### src/rtl/divider_pkg.sv
// Shared definitions for the restoring divider: FSM states, default width
// and the saturation pattern reported on divide-by-zero or overflow.
package divider_pkg;

  localparam int DIV_DW = 8;

  // Wide enough for any practical DW; the top slices off what it needs.
  localparam logic [63:0] DIV_SAT_ALL = '1;

  typedef enum logic [1:0] {
    IDLE,
    CALC,
    DONE
  } state_t;

endpackage

### src/rtl/div_step.sv
// One restoring-division step: shift the next dividend bit into the partial
// remainder and subtract the divisor when it fits. Purely combinational.
module div_step
  import divider_pkg::*;
#(
  parameter int DW = DIV_DW
) (
  input  logic [DW:0]   r,
  input  logic          next_bit,
  input  logic [DW-1:0] divisor,
  output logic [DW:0]   r_next,
  output logic          q_bit
);

  logic [DW+1:0] r_shift;
  logic [DW:0]   diff;

  assign r_shift = {r, next_bit};
  assign diff    = r_shift[DW:0] - {1'b0, divisor};

  // Keep the difference when the divisor fits, otherwise restore the shifted value.
  always_comb begin
    q_bit  = 1'b0;
    r_next = r_shift[DW:0];
    if (r_shift >= {2'b00, divisor}) begin
      q_bit  = 1'b1;
      r_next = diff;
    end
  end

endmodule

### src/rtl/exact_divider_16by8.sv
// Sequential radix-2 restoring divider, 2*DW-bit dividend by DW-bit divisor,
// one quotient bit per cycle, with valid/ready handshakes on both sides.
module exact_divider_16by8
  import divider_pkg::*;
#(
  parameter int DW = DIV_DW
) (
  input  logic            clk,
  input  logic            rst_n,
  input  logic            in_valid,
  output logic            in_ready,
  input  logic [2*DW-1:0] dividend,
  input  logic [DW-1:0]   divisor,
  output logic            out_valid,
  input  logic            out_ready,
  output logic [DW-1:0]   quotient,
  output logic [DW-1:0]   remainder,
  output logic            div_by_zero,
  output logic            overflow
);

  localparam int CW = $clog2(DW);

  state_t        state;
  logic [DW:0]   r;
  logic [DW-1:0] dvs;
  logic [DW-1:0] dvd_lo;
  logic [CW-1:0] cnt;
  logic [DW:0]   r_next;
  logic          q_bit;

  assign in_ready = (state == IDLE);

  div_step #(.DW(DW)) u_step (
    .r        (r),
    .next_bit (dvd_lo[DW-1]),
    .divisor  (dvs),
    .r_next   (r_next),
    .q_bit    (q_bit)
  );

  // Control FSM and datapath; the quotient register doubles as the shift register.
  always_ff @(posedge clk or negedge rst_n) begin
    if (!rst_n) begin
      state       <= IDLE;
      r           <= '0;
      dvs         <= '0;
      dvd_lo      <= '0;
      cnt         <= '0;
      out_valid   <= 1'b0;
      quotient    <= '0;
      remainder   <= '0;
      div_by_zero <= 1'b0;
      overflow    <= 1'b0;
    end else begin
      unique case (state)
        IDLE: begin
          if (in_valid) begin
            dvs    <= divisor;
            dvd_lo <= dividend[DW-1:0];
            r      <= {1'b0, dividend[2*DW-1:DW]};
            cnt    <= CW'(DW - 1);
            if (divisor == '0) begin
              div_by_zero <= 1'b1;
              overflow    <= 1'b0;
              quotient    <= DIV_SAT_ALL[DW-1:0];
              remainder   <= dividend[DW-1:0];
              state       <= DONE;
            end else if (dividend[2*DW-1:DW] >= divisor) begin
              div_by_zero <= 1'b0;
              overflow    <= 1'b1;
              quotient    <= DIV_SAT_ALL[DW-1:0];
              remainder   <= dividend[DW-1:0];
              state       <= DONE;
            end else begin
              div_by_zero <= 1'b0;
              overflow    <= 1'b0;
              state       <= CALC;
            end
          end
        end
        CALC: begin
          r        <= r_next;
          dvd_lo   <= {dvd_lo[DW-2:0], 1'b0};
          quotient <= {quotient[DW-2:0], q_bit};
          cnt      <= cnt - 1'b1;
          if (cnt == '0) begin
            remainder <= r_next[DW-1:0];
            out_valid <= 1'b1;
            state     <= DONE;
          end
        end
        DONE: begin
          // Error results enter DONE with out_valid low and publish one cycle later.
          if (!out_valid) begin
            out_valid <= 1'b1;
          end else if (out_ready) begin
            out_valid <= 1'b0;
            state     <= IDLE;
          end
        end
        default: begin
          state <= IDLE;
        end
      endcase
    end
  end

endmodule

### config.mk
export PLATFORM = asap7
export DESIGN_NAME = exact_divider_16by8
export DESIGN_NICKNAME = d
export VERILOG_FILES = /design/src/rtl/divider_pkg.sv /design/src/rtl/div_step.sv /design/src/rtl/exact_divider_16by8.sv
export SDC_FILE = /design/constraint.sdc
export NUM_CORES = 1
export LEC_CHECK = 0
export BUFFER_PORTS_ARGS = -buffer_cell BUFx2_ASAP7_75t_R
export CORE_MARGIN = 1.5
export CORE_UTILIZATION = 45
export CORNER = TC
export CTS_CLUSTER_DIAMETER = 25
export DETAILED_ROUTE_END_ITERATION = 8
export GPL_TIMING_DRIVEN = 0
export PLACE_DENSITY = 0.66
export SLEW_MARGIN = 20
export SYNTH_ARGS = -nofsm -noshare
export SYNTH_HDL_FRONTEND = slang
export SYNTH_SLANG_ARGS = --single-unit
### constraint.sdc
# times in ps, capacitances in fF
create_clock -name clk -period 420 [get_ports clk]
set_input_delay 42 -clock clk [delete_from_list [all_inputs] [get_ports clk]]
set_output_delay 42 -clock clk [all_outputs]
set_load 1 [all_outputs]
; Word-level counts from Yosys, hierarchy flattened
; Cells that the tools add are included.
; W data, S select, Z words.
[word_totals]
reg_bits = 49
latch_bits = 0
mem_bits_rw = 0
rom_bits = 0
input_bits = 28
out_inout_bits = 20
word_cells = 63
n_memories = 0
[classes]
n_addsub = 2
multipliers = 0
n_div = 0
n_lt_le_gt_ge = 2
eq_ne = 7
shift = 0
mux = 31
n_bitwise = 0
reduce_logical = 11
[op_table]
columns = op, count
row1 = $mux W8, 8
row2 = $pmux W8 S2, 3
row3 = $mux W9, 2
row4 = $pmux W9 S2, 1
row5 = $mux W2, 6
row6 = $ge A10 B8 Y1, 1
row7 = $sub A9 B8 Y9, 1
row8 = $ge A8 B8 Y1, 1
row9 = $logic_not A8 Y1, 1
row10 = $ne A2 B2 Y1 const B, 4
row11 = $reduce_and A4 Y1, 2
row12 = $mux W1, 7
row13 = $pmux W2 S3, 1
row14 = $pmux W3 S2, 1
row15 = $reduce_and A2 Y1, 3
row16 = $reduce_bool A2 Y1, 2
row17 = $logic_not A3 Y1, 1
row18 = $mux W3, 1
row19 = $ne A3 B1 Y1 const B, 1
row20 = $reduce_and A3 Y1, 1
row21 = $sub A3 B1 Y3 const B, 1
row22 = $eq A2 B1 Y1 const B, 1
row23 = $eq A2 B2 Y1 const B, 1
row24 = $logic_not A2 Y1, 1
row25 = $pmux W1 S2, 1

; Longest topological paths before layout
; Gate-level depths: netlist of the first run.
[depth]
word_depth = 5
depth_mapped = 11
ltp_nobuf = 11

; By module
; A second synthesis of the first run with hierarchy kept.
[hier_totals]
cells_unflattened = 343
area_unflattened_um2 = 47.079
[modules_own_cells]
columns = mod, instances, cells_each, area_each_um2, seq_area_each_um2
row1 = exact_divider_16by8, 1, 270, 38.375, 18.575
row2 = div_step, 1, 73, 8.704, 0.000

; Worst setup path before layout of the first run
; Ideal clock, no wire load.
[synth_timing]
path_kind = reg2reg
startpoint = reg dvd_lo[7]
endpoint = reg r[5]
setup_time_ps = 8.6
arrival_ps = 325.8
required_ps = 411.4
slack_ps = 85.6
stages_incl_launch_ff = 12
path_buffers = 0
synth_period_minus_slack_ps = 334.4
path_cell_list = DFFASRHQNx1 -> INVx1 -> NOR2x1 -> FAx1 -> INVx1 -> FAx1 -> AO21x1 -> AO22x1 -> XNOR2x2 -> AO21x1 -> AO21x1 -> OA22x2
[synth_via]
elab_chain_len = 3
word_cells_on_any_way = 4
cone_classes = 1 x add/sub / 1 x order compare / 2 x mux
[synth_rtl]
columns = item, line
row1 = from (decl), exact_divider_16by8.sv:27  ; logic [DW-1:0] dvd_lo;
row2 = from (signal assigned), exact_divider_16by8.sv:60  ; dvd_lo <= dividend[DW-1:0];
row3 = from (signal assigned), exact_divider_16by8.sv:84  ; dvd_lo <= {dvd_lo[DW-2:0], 1'b0};
row4 = $sub A9 B8 Y9 / $ge A10 B8 Y1 (equally long branches), "div_step.sv:19, div_step.sv:25"
row5 = $mux W9 *, div_step.sv:25  ; if (r_shift >= {2'b00, divisor}) begin
row6 = $pmux W9 S2 *, exact_divider_16by8.sv:56  ; unique case (state)
row7 = to (signal assigned), exact_divider_16by8.sv:61  ; r <= {1'b0, dividend[2*DW-1:DW]};
row8 = to (signal assigned), exact_divider_16by8.sv:83  ; r <= r_next;
row9 = to (decl), exact_divider_16by8.sv:25  ; logic [DW:0] r;
; Every way passes the cells marked *; elsewhere a longest branch is shown, timed or not.
; A chain may end at the register's enable or synchronous reset.

; Worst setup path after layout of the first run
[layout_timing]
startpoint = reg dvd_lo[7]
endpoint = reg r[3]
; Same word-level chain as after synthesis.

==> impl_metrics.env, run 1 <==
export IMPL_min_period_ps=364
export IMPL_leakagePower_nw=34.0
export IMPL_startpoint_type="register"
export IMPL_clkSinkCount=49
export IMPL_syn_inst=319
export IMPL_setup_viol=0
export IMPL_grt_total_usage=0.0699
export IMPL_grt_pass1_wl_mm=1.52
export IMPL_yosysWarnings=1
export IMPL_outcome="completed"
export IMPL_multi_input_area_um2=22.4
export IMPL_grt_pass1_vias=3077
export IMPL_htree_levels=2
export IMPL_wl_per_cell_um=1.90
export IMPL_fin_crit_sh=0.866
export IMPL_hold_viol_final=0
export IMPL_dpl_cell_count=485
export IMPL_ys_ff_latch=49
export IMPL_layout_nets=458
export IMPL_regArea_um2=18.6
export IMPL_design_area_um2=53.5
export IMPL_drc=0
export IMPL_clkLatencyLatePin_ps=59
export IMPL_drt_iter0_drc=111
export IMPL_stdcell_count=501
export IMPL_yosys_area_share_simple=0.131
export IMPL_cts_tree="done"
export IMPL_diodes=0
export IMPL_core_um2=96.6
export IMPL_grt_max_degree=50
export IMPL_slew_headroom=0.296
export IMPL_peakVddDrop_mv=5.66
export IMPL_required_ps=464
export IMPL_hold_ws_ps=2.99
export IMPL_crit_type="reg2reg"
export IMPL_fp_dieArea_um2=168
export IMPL_synthAdderAreaFrac=0.0238
export IMPL_endpoint_kind="register"
export IMPL_synth_compound_area_share=0.306
export IMPL_drt_wl_total_um=952
export IMPL_synth_comb_area_leader="compound AO/OA/AOI/OAI gates"
export IMPL_min_path_type="in2reg"
export IMPL_clk_path_buf_depth=2
export IMPL_ios=48
export IMPL_power_density_nw_per_um2=17100
export IMPL_cp_max_fo=10
export IMPL_ctsResizeCount=0
export IMPL_areaGrowthSynthToFinish_pct=19.6
export IMPL_avgSynthCellArea_um2=0.140
export IMPL_placed_area_um2=52.3
export IMPL_fin_setup_tns_ps=0
export IMPL_rows=36
export IMPL_post_cts_setup_buffers=0
export IMPL_fmaxAchievable_mhz=2750
export IMPL_floorplan_initialDensity=0.463
export IMPL_clkSlewWorstSetupHoldPaths_ps=48
export IMPL_ant_nets=0
export IMPL_detail_route_vias_per_cell=6.66
export IMPL_grt_overflow=0
export IMPL_yosysTopAreaCell="DFFASRHQNx1"
export IMPL_hpwl_um=725
export IMPL_clock_skew_ps=7.02
export IMPL_post_synth_top_area_fraction=0.415
export IMPL_die_h_um=13.0
export IMPL_arrival_ps=408
export IMPL_async_flop_share=1.00
export IMPL_place_gp_congestion=0.523
export IMPL_cts_made_buffers=5
export IMPL_die_width_um=13.0
export IMPL_dr_pass1_iters=3
export IMPL_synth_xor_area_frac=0.0398
export IMPL_drv_cap=0
export IMPL_yosysSeqAreaShare=0.415
export IMPL_syn_area_um2=44.7
export IMPL_numPortBuffers=46
export IMPL_final_layout_size_suffix_gt1_frac=0.315
export IMPL_nFillCells=556
export IMPL_ys_flop_type="DFFASRHQNx1"
export IMPL_tightest_slew_ps=225
export IMPL_root_buffer="BUFx2"
export IMPL_ys_types=39
export IMPL_rsz0062_at_grt="false"
export IMPL_via_count=3337
export IMPL_power_mw=0.913
export IMPL_finalMaxSlewViolations=0
export IMPL_synth_area_leaders="DFFASRHQNx1 (42%), AO21x1 (9.4%), INVx1 (5.3%), AOI22x1 (5.2%), OA22x2 (3.6%)"
==> cells in the final DEF, fill, tap and decap left out, types with 5 or more instances in the layout <==
cell / count
NAND2x1: 18
AOI22x1: 16
NOR2x1: 13
INVx1: 54
DFFASRHQNx1: 49
OA21x2: 10
AO22x1: 5
AND2x2: 8
MAJx2: 5
TIEHIx1: 49
AND3x1: 14
OA22x2: 11
AO21x1: 48
AOI211x1: 6
XNOR2x2: 9
BUFx2: 74
==> metal layers <==
layer  vias up  GRT usage  wire length (um)
M3         183      0.134               452
M2        1866      0.167               370
M7           -          0                 0
M1        1253          -                 -
M4          35     0.0226                91
M6           0          0                 0
M5           0     0.0193                37
==> synthesized netlist by cell type (3+ instances only) <==
cell type,instances
AO22x1,5
AOI211x1,6
INVx1,54
NAND2x1,18
OA21x2,10
MAJx2,5
AND3x1,14
OR3x1,3
XNOR2x2,9
DFFASRHQNx1,49
NOR2x1,13
AND2x2,8
BUFx2,14
OA22x2,11
AOI22x1,16
AO21x1,48
==> registers in the layout, summed over array words and instances, names as in the netlist, 2 cells and up <==
name,cells
cnt,3
state,2
dvd_lo,8
r,9
remainder,8
dvs,8
quotient,8
==> logic make-up (layout without fill, tap and decap cells) <==
family          after synthesis  after routing
fa+ha+maj                     7              7
buf+inv                      72            134
compound gates              115            115
flops                        49             49
other cells                   1             49
simple gates                 64             64
xor+xnor                     11             11
==> worst paths after layout <==
check / slack, ps / from / cells after the start / endpoint
setup / recovery: 56 / dvd_lo[7] / 11 / r[3]
hold / removal: 3 / divisor[6] / 2 / dvs[6]
setup reg to reg: 56 / dvd_lo[7] / 11 / r[3]
hold reg to reg: 56 / dvd_lo[4] / 1 / dvd_lo[4]
max in group asynchronous: 355 / rst_n / 1 / r[3]
min in group asynchronous: 20 / rst_n / 1 / dvs[6]
==> report_power, final <==
part / leakage (nW) / total [mW] / switching [mW] / internal [mW]
logic: 24.3 / 0.544 / 0.276 / 0.268
registers: 9.09 / 0.305 / 0.0675 / 0.238
clock network: 0.614 / 0.0639 / 0.0467 / 0.0172
==> cell type report <==
| class | instances | area share |
|---|---|---|
| Multi-Input combinational cell | 197 | 0.418 |
| Inverter | 56 | 0.0464 |
| Clock inverter | 2 | 0.00327 |
| Tap cell | 72 | 0.0393 |
| Timing Repair Buffer | 54 | 0.0736 |
| Tie cell | 49 | 0.0401 |
| Buffer | 16 | 0.0235 |
| Sequential cell | 49 | 0.347 |
| Clock buffer | 6 | 0.00818 |
==> stage by stage <==
stage,setup slack (ps),util
global placement,66.1,0.541
global route,43.2,0.554
floorplan,85.6,-
detailed placement,66.9,0.541
finish,56.2,0.554
CTS,55.4,0.550
==> critical path, stage by stage (launching register included) <==
cell	delay, ps
DFFASRHQNx1	73
INVx1	23
NOR2x1	17
FAx1	24
INVx1	22
MAJx2	34
AO21x1	28
AO21x2	33
BUFx6f	24
AOI211x1	16
AO21x1	25
OA22x2	25
==> repair_timing <==
item | CTS | global route
hold buffers | 3 | 5
hold endpoints to repair | 3 | 5
setup endpoints to repair | 0 | 0
Note: power is estimated with default switching activity, not from simulation.
==> inputs of run 2 (changes only) <==
--- a/config.mk
+++ b/config.mk
@@ -9,6 +9,7 @@
 export CORE_MARGIN = 1.5
 export CORE_UTILIZATION = 45
 export CORNER = TC
+export CTS_BUF_LIST = BUFx4_ASAP7_75t_R BUFx8_ASAP7_75t_R
 export CTS_CLUSTER_DIAMETER = 25
 export DETAILED_ROUTE_END_ITERATION = 8
 export GPL_TIMING_DRIVEN = 0
==> run 2 against run 1 <==
Power is 1.2% higher. Largest cell class unchanged. Sequential share of layout area is 0.22 points higher. Via count is 0.69% lower. Routed wire length is 0.21% lower.
==> impl_metrics.env, run 2 (synthesis gave the netlist of run 1 again) <==
export IMPL_hold_depth=2
export IMPL_p_switching_mw=0.390
export IMPL_hold_end="dvs[0]"
export IMPL_grt_max_degree=50
export IMPL_power_density_nw_per_um2=17400
export IMPL_pwr_share_comb=0.587
export IMPL_worstHoldStart="divisor[0]"
export IMPL_rrSetupSlack_ps=60
export IMPL_cp_cell_sequence="INVx1 -> NOR2x1 -> FAx1 -> INVx1 -> MAJx2 -> AO21x1 -> AO21x2 -> BUFx6f -> AOI211x1 -> AO21x1 -> OA22x2"
export IMPL_crit_type="reg2reg"
export IMPL_post_cts_setup_buffers=0
export IMPL_drt_wl_total_um=950
export IMPL_required_ps=463
export IMPL_placed_area_um2=52.3
export IMPL_p_int_mw=0.534
export IMPL_worstRegToRegCells=11
export IMPL_grt_overflow=0
export IMPL_p_clk_frac=0.081
export IMPL_clkSinkCount=49
export IMPL_clkLatencyLatePin_ps=60
export IMPL_swShare=0.422
export IMPL_grt_pass1_vias=3077
export IMPL_dr_pass1_iters=5
export IMPL_tightest_slew_ps=224
export IMPL_detail_route_vias_per_cell=6.71
export IMPL_fmaxAchievable_mhz=2780
export IMPL_crit_path_top_delay_cell="DFFASRHQNx1"
export IMPL_rsz0062_at_grt="false"
export IMPL_floorplan_initialDensity=0.463
export IMPL_top_layer="M5"
export IMPL_multi_input_area_um2=22.4
export IMPL_arrival_ps=403
export IMPL_ios=48
export IMPL_wl_m4_um=99
export IMPL_diodes=0
export IMPL_place_gp_congestion=0.523
export IMPL_slew_headroom=0.300
export IMPL_endpoint_kind="register"
export IMPL_setup_viol=0
export IMPL_largest_reg_flops=9
export IMPL_clock_skew_ps=5.01
export IMPL_final_common_cell="BUFx2"
export IMPL_areaGrowthSynthToFinish_pct=18.8
export IMPL_min_period_ps=360
export IMPL_fp_dieArea_um2=168
export IMPL_layout_nets=451
export IMPL_hold_viol_final=0
export IMPL_seqPwrFrac=0.332
export IMPL_peakVddDrop_mv=5.71
export IMPL_finalMaxSlewViolations=0
export IMPL_cp_max_fo=10
export IMPL_cp_num_buf_inv=3
export IMPL_drc=0
export IMPL_grt_total_usage=0.0701
export IMPL_die_h_um=13.0
export IMPL_r2r_end="r[3]"
export IMPL_startpoint_type="register"
export IMPL_r2r_start="dvd_lo[7]"
export IMPL_hpwl_um=725
export IMPL_core_um2=96.6
export IMPL_fin_setup_tns_ps=0
export IMPL_cts_made_buffers=5
export IMPL_min_path_type="in2reg"
export IMPL_design_area_um2=53.1
export IMPL_final_cell_mix="BUFx2 (61), INVx1 (54), DFFASRHQNx1 (49), TIEHIx1 (49), AO21x1 (48)"
export IMPL_top_register="r"
export IMPL_wl_m2_um=359
export IMPL_dr_wl_m3_um=456
export IMPL_numPortBuffers=46
export IMPL_drv_cap=0
export IMPL_htree_levels=2
export IMPL_clkSlewWorstSetupHoldPaths_ps=29
export IMPL_wl_per_cell_um=1.92
export IMPL_regArea_um2=18.6
export IMPL_outcome="completed"
export IMPL_leakagePower_nw=33.8
export IMPL_final_layout_size_suffix_gt1_frac=0.303
export IMPL_critPathTopFamily="compound AO/OA/AOI/OAI gates"
export IMPL_cts_tree="done"
export IMPL_die_width_um=13.0
export IMPL_ant_nets=0
export IMPL_nFillCells=551
export IMPL_root_buffer="BUFx4"
export IMPL_rows=36
export IMPL_cpPeakStageDelay_ps=68
export IMPL_fin_crit_sh=0.857
export IMPL_grt_pass1_wl_mm=1.52
export IMPL_via_count=3314
export IMPL_clk_path_buf_depth=2
export IMPL_drt_iter0_drc=107
run 2: power groups by stage:
stage | combinational [mW] | clock [mW] | sequential [mW]
detailed placement | 0.542 | 0 | 0.312
global placement | 0.537 | 0 | 0.311
finish | 0.542 | 0.0751 | 0.306
floorplan | 0.456 | 0 | 0.303
CTS | 0.544 | 0.0763 | 0.307
global route | 0.569 | 0.0807 | 0.312
run 2: cell type report:
type                            instances  area share
Clock inverter                          2     0.00329
Buffer                                 16      0.0236
Timing Repair Buffer                   47      0.0645
Tie cell                               49      0.0403
Inverter                               56      0.0467
Multi-Input combinational cell        197       0.421
Clock buffer                            6      0.0115
Tap cell                               72      0.0395
Sequential cell                        49       0.350
run 2: per-stage QoR:
stage	utilization	power [mW]	worst slack (ps)	hold slack, ps	instances
global route	0.550	0.962	47.5	0.780	494
global placement	0.541	0.848	66.1	56.8	485
CTS	0.549	0.927	59.8	1.05	493
detailed placement	0.541	0.854	66.9	57.1	485
floorplan	-	0.759	85.6	20.8	367
finish	0.550	0.924	59.9	3.89	494
run 2: how the worst max path moves through the flow:
stage	startpoint	to	slack (ps)	cells past startpoint
after floorplan	dvd_lo[7]	r[5]	86	11
after global placement	dvd_lo[7]	r[5]	66	11
after detailed placement	dvd_lo[7]	r[5]	67	11
after CTS	dvd_lo[7]	r[3]	60	11
after global routing	dvd_lo[7]	r[5]	48	11
final	dvd_lo[7]	r[3]	60	11
run 2: what timing repair did:
action | in CTS | in global routing
hold buffers | 0 | 1
endpoints found under the hold margin | 0 | 1
gates resized for setup | 0 | 0
run 2: layer usage:
| metal | vias up | track usage |
|---|---|---|
| M1 | 1239 | - |
| M2 | 1840 | 0.167 |
| M3 | 199 | 0.134 |
| M4 | 36 | 0.0229 |
| M5 | 0 | 0.0201 |
| M6 | 0 | 0 |
| M7 | - | 0 |
==> inputs of run 3 (changes only) <==
--- a/config.mk
+++ b/config.mk
@@ -14,6 +14,7 @@
 export DETAILED_ROUTE_END_ITERATION = 8
 export GPL_TIMING_DRIVEN = 0
 export PLACE_DENSITY = 0.66
+export REMOVE_ABC_BUFFERS = 1
 export SLEW_MARGIN = 20
 export SYNTH_ARGS = -nofsm -noshare
 export SYNTH_HDL_FRONTEND = slang
==> run 3 against run 2 <==
Power down 0.98%. Die area did not move. Clock skew fell by 0.90 ps. Register-to-register slack got worse by 40 ps. Design area fell by 1.2%. Cell count decreased by 2.4%. Fmax fell by 9.9%. Sequential share of layout area grew 0.43 points. Worst setup slack got worse by 40 ps. Non-clock buffer count down 14. Clock power grew 9.7%. Global-route usage decreased by 0.20 points. Largest cell class unchanged.
==> impl_metrics.env, run 3 (synthesis gave the netlist of run 1 again) <==
export IMPL_dr_pass1_iters=4
export IMPL_grt_pass1_wl_mm=1.49
export IMPL_rows=36
export IMPL_outcome="completed"
export IMPL_finalMaxSlewViolations=0
export IMPL_drt_wl_total_um=946
export IMPL_clkLatencyLatePin_ps=60
export IMPL_final_layout_size_suffix_gt1_frac=0.283
export IMPL_final_cell_mix="INVx1 (53), DFFASRHQNx1 (49), TIEHIx1 (49)"
export IMPL_arrival_ps=456
export IMPL_seqPwrFrac=0.348
export IMPL_cts_tree="done"
export IMPL_cp_max_fo=20
export IMPL_hold_viol_final=0
export IMPL_pwr_share_comb=0.562
export IMPL_grt_pass1_vias=3028
export IMPL_detail_route_vias_per_cell=6.73
export IMPL_grt_overflow=0
export IMPL_grt_max_degree=50
export IMPL_layout_nets=439
export IMPL_p_switching_mw=0.390
export IMPL_hold_end="dvs[0]"
export IMPL_peakVddDrop_mv=6.32
export IMPL_dp_slack_ps=-73.9
export IMPL_worstRegToRegCells=5
export IMPL_ios=48
export IMPL_setup_viol=0
export IMPL_startpoint_type="register"
export IMPL_areaGrowthSynthToFinish_pct=17.4
export IMPL_p_clk_frac=0.090
export IMPL_die_width_um=13.0
export IMPL_min_path_type="in2reg"
export IMPL_clkSlewWorstSetupHoldPaths_ps=30
export IMPL_drv_cap=0
export IMPL_drc=0
export IMPL_fin_crit_sh=0.952
export IMPL_fmaxAchievable_mhz=2500
export IMPL_r2r_start="state[0]"
export IMPL_numPortBuffers=47
export IMPL_htree_levels=2
export IMPL_min_period_ps=400
export IMPL_final_common_cell="INVx1"
export IMPL_diodes=0
export IMPL_tightest_slew_ps=228
export IMPL_hpwl_um=672
export IMPL_required_ps=476
export IMPL_finalWorstSetupSlack_ps=20.3
export IMPL_clk_path_buf_depth=2
export IMPL_die_h_um=13.0
export IMPL_slew_headroom=0.288
export IMPL_endpoint_kind="register"
export IMPL_ant_nets=0
export IMPL_power_density_nw_per_um2=17400
export IMPL_hold_depth=2
export IMPL_swShare=0.427
export IMPL_r2r_end="remainder[5]"
export IMPL_p_int_mw=0.524
export IMPL_core_um2=96.6
export IMPL_crit_type="reg2reg"
export IMPL_drt_iter0_drc=87
export IMPL_rsz0062_at_grt="false"
export IMPL_place_gp_congestion=0.570
export IMPL_root_buffer="BUFx4"
export IMPL_leakagePower_nw=33.0
export IMPL_clkSinkCount=49
export IMPL_top_register="r"
export IMPL_floorplan_initialDensity=0.463
export IMPL_wl_per_cell_um=1.96
export IMPL_fin_setup_tns_ps=0
export IMPL_worstHoldStart="divisor[0]"
export IMPL_fp_dieArea_um2=168
export IMPL_largest_reg_flops=9
export IMPL_via_count=3245
export IMPL_grt_total_usage=0.0681
export IMPL_clock_skew_ps=4.10
export IMPL_rrSetupSlack_ps=20
export IMPL_cts_made_buffers=5
-- run 3: cell types whose count changed in the layout (fill, tap and decap cells not counted), sizes merged --
| cell | delta |
|---|---|
| BUF | -14 |
| NAND2 | +1 |
| OAI21 | +1 |
-- run 3: layout make-up --
class	count	area [um^2]
Clock inverter	2	0.219
Multi-Input combinational cell	199	22.6
Timing Repair Buffer	49	3.65
Fill cell	561	44.1
Sequential cell	49	18.6
Inverter	56	2.49
Tap cell	72	2.10
Clock buffer	6	0.685
Tie cell	49	2.14
-- run 3: worst max-delay path, cell delays in order (launching register included) --
cell,delay (ps)
DFFASRHQNx1,103
INVx2,63
OAI21x1,67
AO21x1,73
NOR2x2,49
OA22x2,37
-- run 3: power groups by stage --
| stage | Clock [mW] | Combinational (mW) | Sequential [mW] |
|---|---|---|---|
| after floorplan | 0 | 0.420 | 0.315 |
| after global placement | 0 | 0.496 | 0.325 |
| after detailed placement | 0 | 0.501 | 0.327 |
| after CTS | 0.0837 | 0.513 | 0.318 |
| after global routing | 0.0880 | 0.539 | 0.324 |
| final | 0.0824 | 0.514 | 0.319 |
-- run 3: timing repair --
action,4_1_cts,5_1_grt
pin swaps,1,1
setup buffers,1,0
endpoints found under the setup margin,22,8
gates cloned,1,1
hold buffers,0,1
gates resized for setup,2,0
hold endpoints to repair,0,1
-- run 3: metrics by stage --
| step | hold slack [ps] | instance area (um^2) | util | std cells | power, mW |
|---|---|---|---|---|---|
| 6_report | 2.57 | 52.5 | 0.543 | 482 | 0.915 |
| 5_1_grt | 0.661 | 52.5 | 0.543 | 482 | 0.951 |
| 4_1_cts | 1.40 | 52.3 | 0.542 | 480 | 0.915 |
| 3_5_place_dp | 57.3 | 51.1 | 0.529 | 470 | 0.828 |
| 3_3_place_gp | 56.7 | 51.1 | 0.529 | 470 | 0.821 |
| 2_1_floorplan | 20.8 | 45.6 | - | 351 | 0.735 |
-- run 3: worst max path at each step --
stage	from	endpoint	slack (ps)	cells after the start
2_1_floorplan	state[0]	remainder[0]	0.4	5
3_3_place_gp	state[0]	remainder[7]	-77	7
3_5_place_dp	state[0]	remainder[7]	-74	7
4_1_cts	state[0]	remainder[7]	8	7
5_1_grt	state[0]	remainder[5]	10	5
6_report	state[0]	remainder[5]	20	5
-- run 3: routing by layer --
layer  vias to the layer above  GRT usage  wire [um]
M1                        1219          -          -
M2                        1837      0.163        376
M3                         155      0.132        455
M4                          34     0.0191         79
M5                           0     0.0198         35
M6                           0          0          0
M7                           -          0          0
